==> src/rtl/multiplicador_algoritmico.sv <==
// multiplicador_algoritmico: shift-and-add Num = Coc*Den + Res, one multiplier bit per cycle.
module multiplicador_algoritmico #(
  parameter int size = 32
) (
  input  logic            CLK,
  input  logic            RSTa,
  input  logic            Start,
  input  logic [size-1:0] Coc,
  input  logic [size-1:0] Den,
  input  logic [size-1:0] Res,
  output logic [size-1:0] Num,
  output logic            Ovf,
  output logic            Busy,
  output logic            Done
);
  localparam int CW = $clog2(size + 1);
  typedef enum logic [1:0] {IDLE, OP, FIN} state_t;
  state_t            state_q, state_d;
  logic [size-1:0]   mr_q, mr_d, num_q, num_d;
  logic [2*size-1:0] md_q, md_d, acc_q, acc_d;
  logic [CW-1:0]     cnt_q, cnt_d;
  logic              ovf_q, ovf_d;
  always_ff @(posedge CLK or posedge RSTa) begin
    if (RSTa) begin
      state_q <= IDLE;
      mr_q    <= '0;
      md_q    <= '0;
      acc_q   <= '0;
      cnt_q   <= '0;
      num_q   <= '0;
      ovf_q   <= 1'b0;
    end else begin
      state_q <= state_d;
      mr_q    <= mr_d;
      md_q    <= md_d;
      acc_q   <= acc_d;
      cnt_q   <= cnt_d;
      num_q   <= num_d;
      ovf_q   <= ovf_d;
    end
  end
  // Results are captured from the accumulator value that includes the final add.
  always_comb begin
    state_d = state_q;
    mr_d    = mr_q;
    md_d    = md_q;
    acc_d   = acc_q;
    cnt_d   = cnt_q;
    num_d   = num_q;
    ovf_d   = ovf_q;
    case (state_q)
      IDLE: if (Start) begin
        state_d = OP;
        mr_d    = Coc;
        md_d    = {{size{1'b0}}, Den};
        acc_d   = {{size{1'b0}}, Res};
        cnt_d   = CW'(size);
      end
      OP: begin
        acc_d = mr_q[0] ? acc_q + md_q : acc_q;
        md_d  = md_q << 1;
        mr_d  = mr_q >> 1;
        cnt_d = cnt_q - CW'(1);
        if (cnt_q == CW'(1)) begin
          state_d = FIN;
          num_d   = acc_d[size-1:0];
          ovf_d   = |acc_d[2*size-1:size];
        end
      end
      FIN:     state_d = IDLE;
      default: state_d = IDLE;
    endcase
  end
  assign Num  = num_q;
  assign Ovf  = ovf_q;
  assign Busy = (state_q == OP) || (state_q == FIN);
  assign Done = (state_q == FIN);
endmodule

==> config.mk <==
export PLATFORM = asap7
export DESIGN_NAME = multiplicador_algoritmico
export DESIGN_NICKNAME = d
export VERILOG_FILES = /design/src/rtl/multiplicador_algoritmico.sv
export SDC_FILE = /design/constraint.sdc
export NUM_CORES = 1
export LEC_CHECK = 0
export ABC_AREA = 1
export BUFFER_PORTS_ARGS = -buffer_cell BUFx4_ASAP7_75t_R
export CAP_MARGIN = 20
export CORE_MARGIN = 1.5
export CORE_UTILIZATION = 58
export CORNER = BC
export DETAILED_ROUTE_END_ITERATION = 8
export PLACE_DENSITY = 0.88
export SYNTH_ARGS = -nofsm -noshare
export SYNTH_HDL_FRONTEND = slang
export SYNTH_SLANG_ARGS = --single-unit
export TNS_END_PERCENT = 5
==> constraint.sdc <==
# times in ps, capacitances in fF
create_clock -name CLK -period 490 [get_ports CLK]
set_clock_uncertainty 10 [all_clocks]
set_input_delay 0 -clock CLK [delete_from_list [all_inputs] [get_ports CLK]]
set_output_delay 0 -clock CLK [all_outputs]
set_load 2 [all_outputs]
---- After elaboration in Yosys (flattened, before gate mapping) ----
Index checks and enable logic that the tools add are counted.
storage, ports and cells
  bits in registers ....................... 201
  bits of input ports ..................... 99
  output and inout bits ................... 35
  logic and storage cells ................. 33
operators by class
  $add $sub $neg .......................... 2
  equal/unequal tests ..................... 5
  multiplexer cells ....................... 12
  reduce and logical (&&, ||, !) cells .... 7
operators by type and width
  kind                                                  number
  case mux 64 bit (2 select lines)                      2
  two-way mux 64 bit                                    3
  adder 64 bit                                          1
  case mux 32 bit (2 select lines)                      1
  two-way mux 32 bit                                    1
  OR reduction 32 bit                                   1
  case mux 6 bit (2 select lines)                       1
  equality test 6 x 1 -> 1 bit (second input constant)  1
  two-way mux 6 bit                                     1
  AND reduction 2 bit                                   3
  subtractor 6 x 1 -> 6 bit (second input constant)     1
  two-way mux 2 bit                                     2
  != test 2 bit (second input constant)                 2
  case mux 2 bit (2 select lines)                       1
  equality test 2 x 1 -> 1 bit (second input constant)  1
  equality test 2 bit (second input constant)           1
  logical NOT 2 bit                                     1
  nonzero test 2 bit                                    1
  logical OR 1 bit                                      1

---- Depth between registers and ports, before layout ----
Gate-level depths: netlist of run 1.
  word-level depth ........................ 3
  mapped depth ............................ 21
  depth with buffers taken out ............ 20

---- Worst setup path before layout of run 1 ----
Ideal clock, no wire load.
  path kind ............................... flip-flop to flip-flop
  start point ............................. register acc_q[1]
  end point ............................... register ovf_q (netlist: Ovf)
  setup time .............................. 15.1 ps
  arrival time ............................ 290.9 ps
  required time ........................... 464.9 ps
  slack ................................... 174.0 ps
  cell stages (with the launch flop) ...... 19
  path buffers ............................ 0
  period minus slack after synthesis ...... 316.0 ps
  cells stage by stage .................... DFFASRHQNx1 INVx1 FAx1 INVx1 NAND3x1 NAND2x1 NAND2x1 AOI21x1 AOI21x1 NOR2x2 INVx2 AOI21x1 NOR2x1 AOI21x1 NAND2x1 NOR2x1 NAND2x1 NOR2x1 AOI21x1
between the ends
  word-level cells in the longest chain between the ends .. 3
RTL lines
  element                 RTL line  source
  from (decl)             20        logic [2*size-1:0] md_q, md_d, acc_q, acc_d;
  from (signal assigned)  28        acc_q <= '0;
  from (signal assigned)  36        acc_q <= acc_d;
  adder 64 bit            60        acc_d = mr_q[0] ? acc_q + md_q : acc_q;
  two-way mux 64 bit      60
  OR reduction 32 bit     67        ovf_d = |acc_d[2*size-1:size];
  to (signal assigned)    39        ovf_q <= ovf_d;
  to (decl)               22        logic ovf_q, ovf_d;
Every way passes these cells.
A chain may end at the register's enable or synchronous reset.

---- Worst setup path in the final report of run 1 ----
  start point ............................. register state_q[1]
  end point ............................... register acc_q[20]
between the ends
  word-level cells in the longest chain between the ends .. 3
  elaborated cells on any way between the ends .. 6
  classes of those cells .................. eq/ne (2); mux (1); reduce/logical (3)
RTL lines
  element                                                                   RTL line  source
  from (decl)                                                               18        state_t state_q, state_d;
  from (signal assigned)                                                    33        state_q <= state_d;
  equality test 2 x 1 -> 1 bit / logical NOT 2 bit (equally long branches)  51        case (state_q)
  nonzero test 2 bit (no line) / != test 2 bit (equally long branches)      n/a
  AND reduction 2 bit (no line)                                             n/a
Several ways; a longest one is shown, not always the timed one.

==> results.sh, run 1 <==
export IMPL_reg2regPathDepth=7
export IMPL_hold_buffers=470
export IMPL_synth_compound_area_share=0.315
export IMPL_path_clk_slew_ps=14
export IMPL_ctsResizeCount=0
export IMPL_required_ps=529
export IMPL_post_dp_cell_area_um2=282
export IMPL_avgSynthCellArea_um2=0.127
export IMPL_end_kind="flop"
export IMPL_asyncSetResetFlopFracSynth=1.00
export IMPL_synthAdderAreaFrac=0.00427
export IMPL_layout_area_seq_um2=76.2
export IMPL_numClockSinks=201
export IMPL_design_area_um2=322
export IMPL_synth_comb_area_leader="compound AO/OA/AOI/OAI gates"
export IMPL_cts_buffers_inserted=13
export IMPL_status="completed"
export IMPL_wirelength_m2_mm=2.17
export IMPL_period_needed_ps=392
export IMPL_synth_seq_area_share=0.290
export IMPL_syn_area_um2=263
export IMPL_drt_drc_violations_left=0
export IMPL_gr_total_overflow=0
export IMPL_timing_final_crit_share=0.800
export IMPL_pin_count=134
export IMPL_fillers=1490
export IMPL_synthCells=2072
export IMPL_grt_max_degree=114
export IMPL_finalHoldViolCount=0
export IMPL_report_final_slew_viol_count=0
export IMPL_stdcell_count=2963
export IMPL_antenna_cells=0
export IMPL_setup_viol=0
export IMPL_drive_gt1_frac=0.353
export IMPL_cts_tree="done"
export IMPL_max_freq_ghz=2.55
export IMPL_crit_fanout=46
export IMPL_ant_nets=0
export IMPL_drtPass1Iterations=4
export IMPL_setup_worst_path_start_class="flop"
export IMPL_clockRootBuffer="BUFx8"
export IMPL_detailed_place_hpwl_mm=5.04
export IMPL_holdCritPathClass="in -> async"
export IMPL_drtIter0Drc=630
export IMPL_multi_input_area_um2=162
export IMPL_grt_pass1_wl_mm=12.8
export IMPL_die_y_um=24.3
export IMPL_grt_setup_unrepaired="false"
export IMPL_synth_xor_area_share=0.0685
export IMPL_die_w_um=24.3
export IMPL_p_per_area_mw_per_mm2=21900
export IMPL_syn_to_final_growth_pct=22.2
export IMPL_globalplace_congestion=0.677
export IMPL_final_setup_tns_ps=0
export IMPL_placedCellCount=2473
export IMPL_max_cap_violations=0
export IMPL_start_util=0.587
export IMPL_worst_pin_slew_ps=271
export IMPL_htree_levels=1
export IMPL_nNetsFinal=2902
export IMPL_synth_simple_gate_area_frac=0.229
export IMPL_vias=24423
export IMPL_wl_m4_mm=1.59
export IMPL_yosysUniqueCellTypes=47
export IMPL_wire_per_inst_um=2.88
export IMPL_p_leak_uw=0.172
export IMPL_coreArea_um2=448
export IMPL_whs_ps=0.458
export IMPL_clk_path_buf_depth=3
export IMPL_wl_mm=8.54
export IMPL_clock_latency_ps=66
export IMPL_track_usage=0.170
export IMPL_arrival_ps=431
export IMPL_fp_row_count=78
export IMPL_synthFlopType="DFFASRHQNx1"
export IMPL_slew_limit_headroom=0.153
export IMPL_vdd_drop_max_mv=7.99
export IMPL_place_port_buffers=133
export IMPL_yosys_warnings=1
export IMPL_dr_wl_m3_mm=4.28
export IMPL_postCtsSetupBuffers=0
export IMPL_crit_type="reg -> reg"
export IMPL_grt_pass1_vias=21917
export IMPL_die_area_um2=590
export IMPL_ys_seq_elements=201
export IMPL_via_per_inst=8.24
-- where the power goes --
group / total [µW] / switching (µW) / leakage [µW] / internal, µW
clock: 493 / 247 / 0.00448 / 246
combinational: 5090 / 3000 / 0.145 / 2090
sequential: 1450 / 451 / 0.0229 / 995
-- metrics by stage --
| step | utilization | power [µW] | setup slack, ps |
|---|---|---|---|
| CTS | 0.718 | 6700 | 127 |
| global route | 0.718 | 7130 | 107 |
| global placement | 0.630 | 5790 | 146 |
| finish | 0.718 | 7030 | 98.0 |
| floorplan | - | 5360 | 99.8 |
| detailed placement | 0.630 | 5850 | 145 |
-- cell type report --
class                      instances  area share
sequential                       201       0.237
tap                              156      0.0141
clock inverter                     4     0.00181
clock buffer                      16      0.0131
inverter                         327      0.0464
multi-input combinational       1440       0.505
timing repair buffer             618       0.155
tie                              201      0.0273
-- cell families (layout without fill, tap and decap cells) --
group | count (synthesis) | after routing
xor gates and xnor gates | 111 | 111
DFF | 201 | 201
buffers and inverters | 430 | 965
adders and majority gates | 8 | 8
AOI/OAI and AO/OA | 702 | 702
other | 1 | 201
and+or+nand+nor | 619 | 619
-- cells in the final DEF, fill, tap and decap left out, drive strengths merged, types with 2 or more instances in the layout --
cell	count
AND2	54
AND3	11
AND4	2
AO21	74
AO22	6
AO221	10
AO32	46
AOI21	214
AOI211	3
AOI22	41
BUF	634
DFFASRHQN	201
INV	330
MAJ	7
NAND2	216
NAND3	16
NOR2	304
NOR3	3
OA21	62
OA211	5
OA22	5
OAI21	162
OAI22	74
OR2	10
TIEHI	201
XNOR2	54
XOR2	57
-- flip-flops by register name (all words and copies together), names as in the netlist --
register  cells
Num          32
Ovf           1
state_q       2
cnt_q         6
mr_q         32
acc_q        64
md_q         64
-- Yosys cell counts (2+ instances only) --
| library cell | count | area share |
|---|---|---|
| MAJx2 | 7 | 0.0035 |
| OA211x2 | 5 | 0.0022 |
| AO21x1 | 74 | 0.025 |
| AO22x1 | 6 | 0.0030 |
| NOR2x1 | 262 | 0.087 |
| INVx2 | 22 | 0.0049 |
| BUFx4f | 5 | 0.0022 |
| XNOR2x2 | 45 | 0.027 |
| NAND2x2 | 37 | 0.021 |
| INVx1 | 299 | 0.050 |
| XNOR2x1 | 9 | 0.0060 |
| INVx3 | 5 | 0.0014 |
| DFFASRHQNx1 | 201 | 0.29 |
| AND4x1 | 2 | 0.00078 |
| OA22x2 | 5 | 0.0028 |
| BUFx3 | 10 | 0.0033 |
| AO221x1 | 10 | 0.0055 |
| XOR2x2 | 51 | 0.031 |
| NOR3x1 | 3 | 0.0018 |
| BUFx12f | 2 | 0.0020 |
| AOI21x1 | 214 | 0.095 |
| NAND2x1 | 179 | 0.060 |
| AND2x2 | 52 | 0.017 |
| OAI21x1 | 162 | 0.072 |
| AOI22x1 | 41 | 0.023 |
| NAND3x1 | 16 | 0.0098 |
| AO32x1 | 46 | 0.020 |
| BUFx6f | 15 | 0.0083 |
| AND3x1 | 11 | 0.0037 |
| AOI211x1 | 3 | 0.0020 |
| BUFx2 | 68 | 0.019 |
| NOR2x2 | 42 | 0.023 |
| XOR2x1 | 6 | 0.0040 |
| OA21x2 | 62 | 0.024 |
| OAI22x1 | 74 | 0.041 |
| OR2x2 | 9 | 0.0030 |
| AND2x4 | 2 | 0.0011 |
-- critical path: stages (launching register included) --
cell	delay (ps)
DFFASRHQNx1	46
BUFx3	41
AND2x2	67
NOR2x2	21
INVx3	41
BUFx3	56
OAI22x1	23
BUFx2	19
-- routing by layer --
| layer | track usage | vias to the layer above | part of all wire |
|---|---|---|---|
| M1 | - | 8018 | - |
| M2 | 0.354 | 12609 | 0.25 |
| M3 | 0.364 | 3273 | 0.50 |
| M4 | 0.0531 | 501 | 0.19 |
| M5 | 0.0577 | 22 | 0.057 |
| M6 | 0 | 0 | 0.00070 |
| M7 | 0 | - | 0 |
-- path summary, 6_finish.rpt --
kind / to / start / slack (ps)
max: acc_q[20]$_DFFE_PP0P_ / state_q[1]$_DFFE_PP0P_ / 98
min in group CLK: mr_q[25]$_DFFE_PP0P_ / Coc[25] / 3
min: acc_q[28]$_DFFE_PP0P_ / RSTa / 0.5
min reg2reg: md_q[63]$_DFFE_PP0P_ / md_q[63]$_DFFE_PP0P_ / 32
max in group asynchronous: md_q[52]$_DFFE_PP0P_ / RSTa / 374
max reg2reg: acc_q[20]$_DFFE_PP0P_ / state_q[1]$_DFFE_PP0P_ / 98
(Power assumes the default switching activity.)
==> run 2: changes to the inputs <==
clock period = 380 ps   (was 490 ps; I/O delays follow)
==> run 2 against run 1 <==
Compared with the run above: sequential power rose by 30%; flip-flop and latch count did not move; count of clock-buffer cells in the layout rose by 3; via count rose by 5.2%; cell count rose by 1.6%; clock power rose by 38%; register-to-register slack got worse by 92 ps; die area did not move; first-iteration DRC count rose by 20%; wire length rose by 10%; critical path type unchanged.
==> results.sh, run 2 (synthesis gave the netlist of run 1 again) <==
export IMPL_die_w_um=24.3
export IMPL_place_port_buffers=133
export IMPL_finalHoldViolCount=0
export IMPL_arrival_ps=425
export IMPL_crit_type="reg -> reg"
export IMPL_worstHoldStart="Res[30]"
export IMPL_cts_tree="done"
export IMPL_nNetsFinal=2946
export IMPL_drive_gt1_frac=0.363
export IMPL_slew_limit_headroom=0.179
export IMPL_wirelength_m2_mm=2.24
export IMPL_vdd_drop_max_mv=10.7
export IMPL_pin_count=134
export IMPL_cp_startpoint="acc_q[0]$_DFFE_PP0P_"
export IMPL_fp_row_count=78
export IMPL_reg_top3="acc_q (64), md_q (64)"
export IMPL_start_util=0.587
export IMPL_grt_setup_unrepaired="false"
export IMPL_syn_to_final_growth_pct=23.8
export IMPL_crit_fanout=5
export IMPL_drtPass1Iterations=6
export IMPL_whs_path_depth=8
export IMPL_grt_pass1_wl_mm=13.0
export IMPL_combPwrFrac=0.724
export IMPL_design_area_um2=326
export IMPL_power_switching_share=0.531
export IMPL_vias=25705
export IMPL_setup_viol=0
export IMPL_htree_levels=1
export IMPL_p_clk_frac=0.073
export IMPL_cts_buffers_inserted=13
export IMPL_worst_pin_slew_ps=263
export IMPL_setup_worst_path_start_class="flop"
export IMPL_report_final_slew_viol_count=0
export IMPL_status="completed"
export IMPL_die_y_um=24.3
export IMPL_dr_wl_m3_mm=4.55
export IMPL_gr_total_overflow=0
export IMPL_die_area_um2=590
export IMPL_coreArea_um2=448
export IMPL_detailed_place_hpwl_mm=5.02
export IMPL_path_clk_slew_ps=27
export IMPL_period_needed_ps=374
export IMPL_ant_nets=0
export IMPL_track_usage=0.173
export IMPL_p_int_uw=4350
export IMPL_drtIter0Drc=753
export IMPL_drt_drc_violations_left=0
export IMPL_globalplace_congestion=0.665
export IMPL_numClockSinks=201
export IMPL_postCtsSetupBuffers=0
export IMPL_wire_per_inst_um=3.13
export IMPL_grt_max_degree=114
export IMPL_mostFrequentLayoutCell="BUFx2"
export IMPL_required_ps=431
export IMPL_wl_m4_mm=1.92
export IMPL_clock_latency_ps=69
export IMPL_p_per_area_mw_per_mm2=28500
export IMPL_p_switching_uw=4930
export IMPL_clk_path_buf_depth=3
export IMPL_wl_mm=9.43
export IMPL_holdCritPathClass="in -> reg"
export IMPL_max_cap_violations=0
export IMPL_via_per_inst=8.54
export IMPL_reg2reg_from="acc_q[0]$_DFFE_PP0P_"
export IMPL_clockRootBuffer="BUFx8"
export IMPL_timing_final_crit_share=0.984
export IMPL_end_kind="flop"
export IMPL_final_setup_tns_ps=0
export IMPL_max_freq_ghz=2.68
export IMPL_grt_pass1_vias=22018
export IMPL_seq_power_share=0.202
export IMPL_post_dp_cell_area_um2=283
export IMPL_antenna_cells=0
export IMPL_reg2regPathDepth=14
export IMPL_layout_common_cells="503 x BUFx2, 295 x INVx1, 260 x NOR2x1"
export IMPL_p_leak_uw=0.175
==> run 2: power by group through the flow <==
stage / clock (µW) / combinational (µW) / sequential (µW)
3_3_place_gp: 0 / 5670 / 1800
6_report: 682 / 6720 / 1880
3_5_place_dp: 0 / 5720 / 1810
5_1_grt: 689 / 6790 / 1880
2_1_floorplan: 0 / 5250 / 1650
4_1_cts: 661 / 6250 / 1800
==> run 2: critical path, cell delays in order, from the launching register on <==
cell and delay (ps):
DFFASRHQNx1 62, NOR2x1 25, FAx1 21, INVx1 19
NAND3x1 30, NAND2x1 23, NAND2x1 16, AOI21x1 17
AOI21x1 23, INVx1 19, AND2x2 21, OA21x2 18
AOI211x1 22, OAI22x1 18, BUFx2 18
==> run 2: routing by layer <==
layer  track usage  vias to the layer above  share of wire
M1               -                     8111              -
M2           0.357                    12924           0.24
M3           0.369                     3907           0.48
M4          0.0572                      710           0.20
M5          0.0617                       43          0.072
M6               0                       10         0.0031
M7               0                        -         0.0013
==> run 2: worst paths after layout <==
kind	endpoint	slack (ps)
min in group asynchronous	state_q[1]$_DFFE_PP0P_	2
max in group asynchronous	acc_q[21]$_DFFE_PP0P_	262
worst min register to register	md_q[63]$_DFFE_PP0P_	31
worst min-delay path	acc_q[30]$_DFFE_PP0P_	0.04
worst max-delay path	acc_q[20]$_DFFE_PP0P_	6
worst max register to register	acc_q[20]$_DFFE_PP0P_	6
==> run 2: timing repair <==
action / CTS / global route
hold endpoints to repair: 169 / 0
gates resized for setup: 0 / 0
hold buffers: 502 / 0
==> run 2: cell type report <==
class / count / area, µm²
Multi-Input combinational cell: 1440 / 162
Fill cell: 1451 / 122
Sequential cell: 201 / 76.2
Timing Repair Buffer: 662 / 53.3
Inverter: 327 / 14.9
Tie cell: 201 / 8.79
Clock buffer: 19 / 4.74
Tap cell: 156 / 4.55
Clock inverter: 3 / 0.816
==> run 2: per-stage QoR <==
| step | hold slack [ps] | power, µW | utilization | instances | worst slack [ps] |
|---|---|---|---|---|---|
| floorplan | -8.15 | 6900 | - | 2272 | 64.0 |
| global placement | 9.84 | 7470 | 0.632 | 2483 | 44.0 |
| detailed placement | 10.1 | 7530 | 0.632 | 2483 | 38.5 |
| CTS | -0.361 | 8700 | 0.726 | 3007 | 32.8 |
| global route | 0.186 | 9360 | 0.727 | 3009 | 4.52 |
| finish | 0.0403 | 9280 | 0.727 | 3009 | 6.18 |
==> run 3: changes to the inputs <==
CORE_MARGIN = 1.2   (was 1.5)
GPL_TIMING_DRIVEN = 0   (was not set)
==> run 3 against run 2 <==
Compared with the run above: the run now ends with negative setup slack unresolved; setup slack worse by 9.2 ps; count of clock-buffer cells in the layout rose by 22; non-clock buffer count up 148; register-to-register slack worse by 9 ps; die area fell by 4.9%; hold slack better by 3.8 ps.
==> results.sh, run 3 (synthesis gave the netlist of run 1 again) <==
export IMPL_fillers=1348
export IMPL_report_final_slew_viol_count=0
export IMPL_via_per_inst=8.62
export IMPL_coreArea_um2=447
export IMPL_preCtsSetupSlack_ps=19.0
export IMPL_wl_m4_mm=2.25
export IMPL_cts_buffers_inserted=24
export IMPL_grt_pass1_vias=23188
export IMPL_wire_per_inst_um=3.33
export IMPL_wl_mm=10.6
export IMPL_whs_endpoint="mr_q[0]$_DFFE_PP0P_"
export IMPL_violations="negative setup slack"
export IMPL_setup_viol=1
export IMPL_die_w_um=23.7
export IMPL_numClockSinks=201
export IMPL_layout_common_cells="639 x BUFx2, 298 x INVx1, 262 x NOR2x1"
export IMPL_final_setup_tns_ps=-2.99
export IMPL_globalplace_congestion=0.648
export IMPL_end_kind="flop"
export IMPL_p_per_area_mw_per_mm2=28800
export IMPL_dr_wl_m3_mm=4.82
export IMPL_worstHoldStart="Coc[0]"
export IMPL_clockRootBuffer="BUFx4"
export IMPL_place_port_buffers=133
export IMPL_start_util=0.589
export IMPL_path_clk_slew_ps=15
export IMPL_die_area_um2=562
export IMPL_path_cells="NOR2x1 -> FAx1 -> INVx1 -> NAND3x1 -> NAND2x1 -> NAND2x1 -> AOI21x1 -> NAND2x2 -> AOI21x1 -> NOR2x1 -> XOR2x1 -> AOI21x1 -> NAND2x1 -> NOR2x1 -> NAND2x1 -> NOR2x1 -> AOI21x1"
export IMPL_stdcell_count=3178
export IMPL_layout_area_seq_um2=76.2
export IMPL_gr_total_overflow=0
export IMPL_power_switching_share=0.529
export IMPL_clock_latency_ps=80
export IMPL_reg2regPathDepth=17
export IMPL_p_switching_uw=5170
export IMPL_drtPass1Iterations=5
export IMPL_fp_row_count=78
export IMPL_whs_ps=3.83
export IMPL_finalWorstSetupSlack_ps=-2.99
export IMPL_max_cap_violations=0
export IMPL_multi_input_area_um2=162
export IMPL_holdCritPathClass="in -> reg"
export IMPL_design_area_um2=340
export IMPL_rrSetupSlack_ps=-3
export IMPL_p_leak_uw=0.187
export IMPL_grt_max_degree=72
export IMPL_vdd_drop_max_mv=9.69
export IMPL_reg_top3="acc_q (64), md_q (64)"
export IMPL_detailed_place_hpwl_mm=5.51
export IMPL_setup_worst_path_start_class="flop"
export IMPL_arrival_ps=433
export IMPL_r2r_end="Ovf$_DFFE_PP0P_"
export IMPL_crit_type="reg -> reg"
export IMPL_drive_gt1_frac=0.397
export IMPL_combPwrFrac=0.737
export IMPL_pin_count=134
export IMPL_required_ps=430
export IMPL_whs_path_depth=7
export IMPL_max_freq_ghz=2.61
export IMPL_ant_nets=0
export IMPL_grt_pass1_wl_mm=13.8
export IMPL_p_int_uw=4610
export IMPL_slew_limit_headroom=0.385
export IMPL_finalHoldViolCount=0
export IMPL_crit_fanout=5
export IMPL_timing_final_crit_share=1.01
export IMPL_syn_to_final_growth_pct=29.1
export IMPL_placedCellCount=2564
export IMPL_period_needed_ps=383
export IMPL_wirelength_m2_mm=2.37
export IMPL_htree_levels=1
export IMPL_track_usage=0.196
export IMPL_status="finished with violations"
export IMPL_critical_path_max_stage_delay_ps=62
export IMPL_antenna_cells=0
export IMPL_clk_path_buf_depth=3
export IMPL_seq_power_share=0.181
export IMPL_worst_pin_slew_ps=197
export IMPL_vias=27390
export IMPL_p_clk_frac=0.082
export IMPL_drt_drc_violations_left=0
export IMPL_ctsResizeCount=0
export IMPL_reg2reg_from="acc_q[0]$_DFFE_PP0P_"
export IMPL_mostFrequentLayoutCell="BUFx2"
export IMPL_cts_tree="done"
export IMPL_post_dp_cell_area_um2=291
export IMPL_die_y_um=23.7
export IMPL_drtIter0Drc=845
export IMPL_nNetsFinal=3105
export IMPL_crit_slowest_cell="DFFASRHQNx1"
-- run 3: changes by cell type in the layout (fill, tap and decap cells not counted), sizes merged --
cell     delta
CKINVDC     -2
BUF       +170
INV         +1
-- run 3: per-layer routing --
layer  share of wire  global-route usage
M5              0.10              0.0893
M2              0.22               0.397
M7           0.00095            0.000800
M6            0.0034             0.00121
M4              0.21              0.0798
M3              0.46               0.398
-- run 3: timing repair --
| action | in CTS | in global routing |
|---|---|---|
| setup buffers | 0 | 5 |
| endpoints found under the hold margin | 299 | 25 |
| hold buffers | 522 | 44 |
| setup endpoints to repair | 0 | 1 |
-- run 3: worst max-delay path, delay by kind of cell, from the launching register on --
kind | cells | cell delay (ps)
buffers and inverters | 1 | 21
adder cells (fa/ha/maj) | 1 | 21
flip-flops | 1 | 62
XOR/XNOR | 1 | 18
AND/OR/NAND/NOR | 10 | 168
AO/OA/AOI/OAI | 4 | 53
-- run 3: layout make-up --
cell class	instances	area share
timing repair buffer	707	0.166
buffer	103	0.0285
clock inverter	2	0.000472
inverter	327	0.0438
sequential	201	0.224
multi-input combinational	1440	0.478
clock buffer	41	0.0198
tap	156	0.0134
tie	201	0.0259
-- run 3: worst max-delay path by stage --
stage / from / slack [ps] / depth (start not counted) / end
after floorplan: acc_q[1]$_DFFE_PP0P_ / 64 / 18 / Ovf$_DFFE_PP0P_
after global placement: acc_q[1]$_DFFE_PP0P_ / 23 / 16 / Ovf$_DFFE_PP0P_
after detailed placement: acc_q[1]$_DFFE_PP0P_ / 19 / 16 / Ovf$_DFFE_PP0P_
after CTS: acc_q[1]$_DFFE_PP0P_ / 11 / 16 / Ovf$_DFFE_PP0P_
after global routing: md_q[0]$_DFFE_PP0P_ / -5 / 17 / Ovf$_DFFE_PP0P_
final: acc_q[0]$_DFFE_PP0P_ / -3 / 17 / Ovf$_DFFE_PP0P_
-- run 3: metrics by stage --
step | total power (µW) | util
floorplan | 6900 | -
global placement | 7670 | 0.649
detailed placement | 7740 | 0.651
CTS | 9020 | 0.752
global route | 9800 | 0.760
finish | 9780 | 0.760
-- run 3: power by group through the flow --
stage | clock network [µW] | registers, µW | logic, µW
after floorplan | 0 | 1650 | 5250
after detailed placement | 0 | 1700 | 6040
final | 801 | 1770 | 7210
after global placement | 0 | 1700 | 5970
after CTS | 756 | 1690 | 6580
after global routing | 803 | 1770 | 7230
